==> config.mk <==
export PLATFORM = asap7
export DESIGN_NAME = modexp_ctrl
export DESIGN_NICKNAME = d
export VERILOG_FILES = /design/src/rtl/modexp_ctrl.sv
export SDC_FILE = /design/constraint.sdc
export NUM_CORES = 1
export LEC_CHECK = 0
export BUFFER_PORTS_ARGS = -buffer_cell BUFx2_ASAP7_75t_R
export CAP_MARGIN = 20
export CORE_MARGIN = 1
export CORE_UTILIZATION = 55
export CORNER = BC
export DETAILED_ROUTE_END_ITERATION = 10
export GPL_ROUTABILITY_DRIVEN = 1
export HOLD_SLACK_MARGIN = 3.0
export PLACE_DENSITY_LB_ADDON = 0.2
export SLEW_MARGIN = 20
export SYNTH_ARGS = -nofsm -noshare
export SYNTH_HDL_FRONTEND = slang
export SYNTH_SLANG_ARGS = --single-unit
==> constraint.sdc <==
# times in ps, capacitances in fF
create_clock -name clk -period 360 [get_ports clk]
set_input_delay 72 -clock clk [delete_from_list [all_inputs] [get_ports clk]]
set_output_delay 72 -clock clk [all_outputs]
set_load 3 [all_outputs]
==> src/rtl/modexp_ctrl.sv <==
// modexp_ctrl: square-and-multiply modular exponentiation sequencer.
// Computes result = base^exponent mod modulus, MSB-first over the exponent,
// sharing one external combinational WIDTH x WIDTH multiplier (mul_a/mul_b/mul_p)
// and reducing every 2*WIDTH-bit product with a restoring shift-subtract reducer
// that consumes one product bit per cycle.
// Optional build macro MODEXP_SKIP_LEADING_ZEROS_EN: start the bit loop at the
// highest set exponent bit instead of bit EXP_WIDTH-1.
module modexp_ctrl #(
    parameter int WIDTH     = 6,
    parameter int EXP_WIDTH = 6
) (
    input  logic                   clk,
    input  logic                   rst_n,
    input  logic                   start,
    input  logic [WIDTH-1:0]       base,
    input  logic [EXP_WIDTH-1:0]   exponent,
    input  logic [WIDTH-1:0]       modulus,
    output logic                   busy,
    output logic                   done,
    output logic [WIDTH-1:0]       result,
    output logic                   error,
    output logic [WIDTH-1:0]       mul_a,
    output logic [WIDTH-1:0]       mul_b,
    input  logic [2*WIDTH-1:0]     mul_p
);

    localparam int CW = $clog2(2 * WIDTH);
    localparam int IW = (EXP_WIDTH > 1) ? $clog2(EXP_WIDTH) : 1;
    localparam logic [CW-1:0] LAST = CW'(2 * WIDTH - 1);

    typedef enum logic [2:0] {
        S_IDLE, S_BRED, S_SQ, S_SQR, S_MUL, S_MULR, S_FIN
    } state_t;

    state_t                 state_q, state_d;
    logic [WIDTH-1:0]       n_q, n_d;
    logic [EXP_WIDTH-1:0]   e_q, e_d;
    logic [WIDTH-1:0]       b_q, b_d;
    logic [WIDTH-1:0]       r_q, r_d;
    logic [WIDTH-1:0]       rem_q, rem_d;
    logic [2*WIDTH-1:0]     prod_q, prod_d;
    logic [CW-1:0]          cnt_q, cnt_d;
    logic [IW-1:0]          idx_q, idx_d;
    logic                   done_q, done_d;
    logic                   err_q, err_d;
    logic [WIDTH-1:0]       res_q, res_d;

    // One reducer step: shift the next product bit into the partial remainder
    // and subtract n once if it fits. Since rem < n, the shifted value < 2n.
    logic [WIDTH:0]         shifted;
    logic [WIDTH-1:0]       red;
    logic                   last;

`ifdef MODEXP_SKIP_LEADING_ZEROS_EN
    function automatic logic [IW-1:0] msb_idx(input logic [EXP_WIDTH-1:0] e);
        msb_idx = '0;
        for (int k = 0; k < EXP_WIDTH; k++) begin
            if (e[k]) msb_idx = IW'(k);
        end
    endfunction
`endif

    assign busy   = (state_q != S_IDLE);
    assign done   = done_q;
    assign error  = err_q;
    assign result = res_q;

    // Reducer datapath shared by BRED, SQR and MULR.
    always_comb begin
        shifted = {rem_q, prod_q[2*WIDTH-1]};
        if (shifted >= {1'b0, n_q}) red = WIDTH'(shifted - {1'b0, n_q});
        else                        red = shifted[WIDTH-1:0];
        last = (cnt_q == LAST);
    end

    // Next-state, datapath updates and multiplier operand selection.
    always_comb begin
        state_d = state_q;
        n_d     = n_q;
        e_d     = e_q;
        b_d     = b_q;
        r_d     = r_q;
        rem_d   = rem_q;
        prod_d  = prod_q;
        cnt_d   = cnt_q;
        idx_d   = idx_q;
        done_d  = 1'b0;
        err_d   = err_q;
        res_d   = res_q;
        mul_a   = '0;
        mul_b   = '0;
        case (state_q)
            S_IDLE: begin
                if (start) begin
                    n_d     = modulus;
                    e_d     = exponent;
                    r_d     = (modulus == WIDTH'(1)) ? '0 : WIDTH'(1);
                    err_d   = 1'b0;
                    prod_d  = {{WIDTH{1'b0}}, base};
                    rem_d   = '0;
                    cnt_d   = '0;
                    state_d = (modulus == '0) ? S_FIN : S_BRED;
                end
            end
            S_BRED, S_SQR, S_MULR: begin
                rem_d  = red;
                prod_d = {prod_q[2*WIDTH-2:0], 1'b0};
                cnt_d  = cnt_q + CW'(1);
                if (last) begin
                    cnt_d = '0;
                    if (state_q == S_BRED) begin
                        b_d     = red;
                        idx_d   = IW'(EXP_WIDTH - 1);
                        state_d = S_SQ;
`ifdef MODEXP_SKIP_LEADING_ZEROS_EN
                        idx_d = msb_idx(e_q);
                        if (e_q == '0) state_d = S_FIN;
`endif
                    end else begin
                        r_d = red;
                        // After the square, a set bit still needs its multiply.
                        if (state_q == S_SQR && e_q[idx_q]) begin
                            state_d = S_MUL;
                        end else if (idx_q == '0) begin
                            state_d = S_FIN;
                        end else begin
                            idx_d   = idx_q - IW'(1);
                            state_d = S_SQ;
                        end
                    end
                end
            end
            S_SQ, S_MUL: begin
                mul_a   = r_q;
                mul_b   = (state_q == S_SQ) ? r_q : b_q;
                prod_d  = mul_p;
                rem_d   = '0;
                cnt_d   = '0;
                state_d = (state_q == S_SQ) ? S_SQR : S_MULR;
            end
            S_FIN: begin
                done_d  = 1'b1;
                err_d   = (n_q == '0);
                res_d   = (n_q == '0) ? '0 : r_q;
                state_d = S_IDLE;
            end
            default: state_d = S_IDLE;
        endcase
    end

    // State and datapath registers; reset aborts any run without a done pulse.
    always_ff @(posedge clk or negedge rst_n) begin
        if (!rst_n) begin
            state_q <= S_IDLE;
            n_q     <= '0;
            e_q     <= '0;
            b_q     <= '0;
            r_q     <= '0;
            rem_q   <= '0;
            prod_q  <= '0;
            cnt_q   <= '0;
            idx_q   <= '0;
            done_q  <= 1'b0;
            err_q   <= 1'b0;
            res_q   <= '0;
        end else begin
            state_q <= state_d;
            n_q     <= n_d;
            e_q     <= e_d;
            b_q     <= b_d;
            r_q     <= r_d;
            rem_q   <= rem_d;
            prod_q  <= prod_d;
            cnt_q   <= cnt_d;
            idx_q   <= idx_d;
            done_q  <= done_d;
            err_q   <= err_d;
            res_q   <= res_d;
        end
    end

endmodule

; ---- After elaboration in Yosys (flattened, before gate mapping)
; Cells that the tools add are included.
[op_classes]
reduce_logical = 18
mux = 33
n_eq_ne = 13
add_sub_neg = 3
order_cmp = 2
[op_table]
columns = cell, count
row1 = $mux W6, 9
row2 = $pmux W12 S3, 1
row3 = $mux W3, 10
row4 = $pmux W6 S3, 1
row5 = $logic_not A6 Y1, 2
row6 = $mux W12, 1
row7 = $pmux W4 S3, 1
row8 = $pmux W6 S2, 1
row9 = $ne A2 B2 Y1 const B, 5
row10 = $eq A3 B3 Y1 const B, 3
row11 = $pmux W3 S3, 1
row12 = $mux W4, 2
row13 = $reduce_and A2 Y1, 4
row14 = $reduce_and A4 Y1, 2
row15 = $ge A7 B6 Y1, 1
row16 = $eq A3 B2 Y1 const B, 2
row17 = $eq A6 B1 Y1 const B, 1
row18 = $logic_not A3 Y1, 2
row19 = $reduce_bool A3 Y1, 2
row20 = $sub A6 B6 Y6, 1
row21 = $add A4 B1 Y4 const B, 1
row22 = $eq A4 B4 Y1 const B, 1
row23 = $lt A3 B4 Y1 const B, 1
row24 = $mux W1, 4
row25 = other kinds (9), 10
[word_totals]
wordCells = 81
out_inout_bits = 21
reg_bits = 60
in_bits = 33

; ---- Logic depth before layout (Yosys ltp)
[logic_depth]
word_depth = 7
mapped_depth = 8
ltp_nobuf = 8

; ---- Worst setup path before layout
; Ideal clock, no wire load.
[synth_timing]
path_type = register to output
from = register state_q[0]
to = output mul_b[0]
path_buffers = 3
stages_incl_launch_ff = 7
slack_ps = 130.0
t_arrival_ps = 158.0
cell_sequence = DFFASRHQNx1 -> BUFx2 -> INVx1 -> BUFx6f -> OR3x1 -> BUFx2 -> OAI22x1
[synth_between]
elab_chain_len = 3
[synth_lines]
columns = element, line_no
row1 = "start, declared", 35  ; state_t state_q, state_d;
row2 = "start signal, assigned", 167  ; state_q <= state_d;
row3 = $eq A3 B2 Y1 or $eq A3 B3 Y1 (tied branches), "92, 135"
row4 = $mux W6 or $reduce_or A2 Y1 (tied branches), "135, 92"
row5 = $mux W6 *, 92  ; case (state_q)
row6 = "end, declared", 23  ; output logic [WIDTH-1:0] mul_b,
; Mark *: on every way between the ends. The rest lies on a longest branch, timed or not.

; ---- Final worst setup path
[layout_timing]
from = register state_q[1]
to = output mul_b[0]
; The elaborated chain is that of the path after synthesis.

==> impl_metrics.env <==
export IMPL_path_max_fanout=10
export IMPL_clock_sinks=60
export IMPL_timing_fmax_mhz=3330
export IMPL_ant_nets=0
export IMPL_power_mw=1.67
export IMPL_die_area_sq_um=140
export IMPL_hp_class="input pin to flop"
export IMPL_seq_power_share_pct=30.0
export IMPL_p_sw_share_pct=44.0
export IMPL_startpoint="state_q[1]"
export IMPL_grtUsageTotal_pct=9.55
export IMPL_fin_setup_tns_ps=0
export IMPL_io_pins=54
export IMPL_p_switching_uw=734
export IMPL_postSynthAreaPerCell_sq_um=0.144
export IMPL_vdd_ir_drop_max_mv=6.89
export IMPL_power_leakage_nw=28.6
export IMPL_synth_ff_type="DFFASRHQNx1"
export IMPL_hold_ws_ps=35.6
export IMPL_drtPass1Iterations=3
export IMPL_drt_total_wl_microns=1050
export IMPL_cts_buffers=9
export IMPL_yosysSeqAreaShare_pct=42.8
export IMPL_grt_max_degree=61
export IMPL_pre_cts_ws_ps=92.8
export IMPL_postCtsSetupBuffers=0
export IMPL_rsz0062_at_grt="false"
export IMPL_clkTransAtPathRegs_ps=25
export IMPL_routabilityCongestion=0.567
export IMPL_gr_total_overflow=0
export IMPL_required_ps=288
export IMPL_netlist_area_sq_um=53.1
export IMPL_comb_power_share_pct=58.1
export IMPL_placementRows=36
export IMPL_period_share_pct=83.5
export IMPL_vias_per_cell=7.14
export IMPL_coreArea_sq_um=95.0
export IMPL_async_flop_share_pct=100
export IMPL_path_class="flop to output port"
export IMPL_num_fill_cells=525
export IMPL_grt_pass1_wl_microns=1720
export IMPL_ys_warn_count=1
export IMPL_h_tree_depth=3
export IMPL_p_int_uw=933
export IMPL_drt_iter0_markers=99
export IMPL_io_buffers=53
export IMPL_p_per_area_nw_per_um2=27100
export IMPL_clock_skew_ps=4.33
export IMPL_ff2ff_path_depth=6
export IMPL_final_cell_mix="62 x BUFx2, 60 x DFFASRHQNx1, 60 x TIEHIx1"
export IMPL_final_util_pct=64.9
export IMPL_fp_dieH_microns=11.8
export IMPL_drive_gt1_share_pct=29.6
export IMPL_worstReg2RegStart="state_q[2]"
export IMPL_die_w_microns=11.8
export IMPL_finish_net_count=506
export IMPL_yosys_top_cells_area="DFFASRHQNx1 43%, NOR2x1 4.4%, INVx1 4.4%"
export IMPL_cts_hold_buffers=0
export IMPL_drc_errors=0
export IMPL_vias=3922
export IMPL_final_max_slew_violation_count=0
export IMPL_slew_headroom_pct=36.0
export IMPL_synth_seq_cells=60
export IMPL_worstPathCellList="INVx1 > OR3x1 > OAI22x1 > BUFx2"
export IMPL_r2r_end="r_q[1]"
export IMPL_holdPathStages=2
export IMPL_end_kind="output port"
export IMPL_clk_path_buf_depth=2
export IMPL_cp_data_arrival_time_ps=229
export IMPL_yosys_area_top_type="DFFASRHQNx1"
export IMPL_cts_root_buf="BUFx2"
export IMPL_final_common_cell="BUFx2"
export IMPL_clockPowerShare_pct=11.9
export IMPL_cts_resized=0
export IMPL_synth_cells=369
export IMPL_crit_path_top_delay_cell="DFFASRHQNx1"
export IMPL_cap_violations=0
export IMPL_place_detailed_hpwl_microns=784
export IMPL_worstSetupStartpointType="flop"
export IMPL_grt_pass1_vias=3677
export IMPL_crit_path_end="mul_b[0]"
export IMPL_setup_viol=0
export IMPL_status="complete, no violations"
export IMPL_rrSetupSlack_ps=85
export IMPL_worstMarginPinSlew_ps=205
export IMPL_hold_viol_final=0
export IMPL_n_antenna_cell=0
export IMPL_fin_ws_ps=59.4
export IMPL_synth_distinct_cells=43
export IMPL_post_route_min_period_ps=301
export IMPL_avgRoutedWirePerCell_microns=1.91
export IMPL_yosysTopAreaCellShare_pct=42.8
export IMPL_start_util_pct=55.9
export IMPL_cts_tree="done"
export IMPL_area_growth_pct=16.0
export IMPL_clk_latency_ps=46
export IMPL_slowest_delay_ps=76
==> flip-flops by register name, summed over array words and instances (netlist names) <==
signal   cells
done         1
n_q          6
b_q          6
error        1
cnt_q        4
prod_q      12
r_q          6
idx_q        3
e_q          6
state_q      3
result       6
rem_q        6
==> cells in the mapped netlist (all sizes together), types with 2 or more instances <==
cell and instances:
AO21 23, AO32 6, AND4 7, AOI22 3
AND2 10, AO221 14, AOI221 2, INV 53
OA21 16, OR2 5, NAND2 18, MAJ 2
AO222 6, OAI21 12, AOI21 2, OR5 3
DFFASRHQN 60, XNOR2 3, OAI22 7, OA211 9
BUF 21, AND3 23, OR3 15, NOR2 28
AO31 3, XOR2 6, OR4 3
==> cell type report <==
cell class	instances	area [sq um]	area share, %
Tie cell	60	2.62	4.26
Timing Repair Buffer	54	3.95	6.41
Tap cell	72	2.10	3.41
Multi-Input combinational cell	234	26.2	42.5
Clock inverter	4	0.335	0.544
Clock buffer	12	1.36	2.20
Inverter	53	2.32	3.76
Sequential cell	60	22.7	36.9
==> worst min path at each step <==
stage                     start        end  slack, ps
floorplan             result[1]  result[1]         37
global placement      result[5]  result[5]         38
detailed placement    result[2]  result[2]         38
CTS                 exponent[2]     e_q[2]         35
global route        exponent[2]     e_q[2]         33
finish              exponent[2]     e_q[2]         36
==> metrics by stage <==
| stage | instance area (sq um) | cells |
|---|---|---|
| after global routing | 61.6 | 549 |
| after global placement | 59.9 | 533 |
| after floorplan | 55.7 | 428 |
| after CTS | 61.6 | 549 |
| final | 61.6 | 549 |
| after detailed placement | 59.9 | 533 |
==> worst max-delay path, delay by kind of cell (launching register included) <==
| family | cells | cell delay (ps) |
|---|---|---|
| and+or+nand+nor | 1 | 46 |
| AOI/OAI and AO/OA | 1 | 18 |
| DFF | 1 | 76 |
| buffers and inverters | 2 | 40 |
==> metal layers <==
layer,global-route usage (%),routed length [microns],up-vias
M6,0,0,0
M3,19.9,530,264
M4,2.24,104,51
M1,-,-,1446
M7,0,0,-
M2,21.6,377,2161
M5,3.01,39,0
==> cells by family (layout without fill, tap and decap cells) <==
logic type	after synthesis	in the layout	share of synthesized area (%)
and+or+nand+nor	115	115	20.2
other	1	60	0.0823
buffers and inverters	74	123	7.77
xor gates and xnor gates	9	9	2.74
AOI/OAI and AO/OA	107	107	25.5
DFF	60	60	42.8
adders and majority gates	3	3	0.878
==> power groups by stage <==
stage	clock, mW	sequential (mW)	combinational [mW]
after floorplan	0	0.464	0.925
after global placement	0	0.505	0.950
after detailed placement	0	0.507	0.959
after CTS	0.199	0.500	0.962
after global routing	0.208	0.508	1.01
final	0.199	0.500	0.968
No activity file was read; power rests on OpenSTA's default activity.
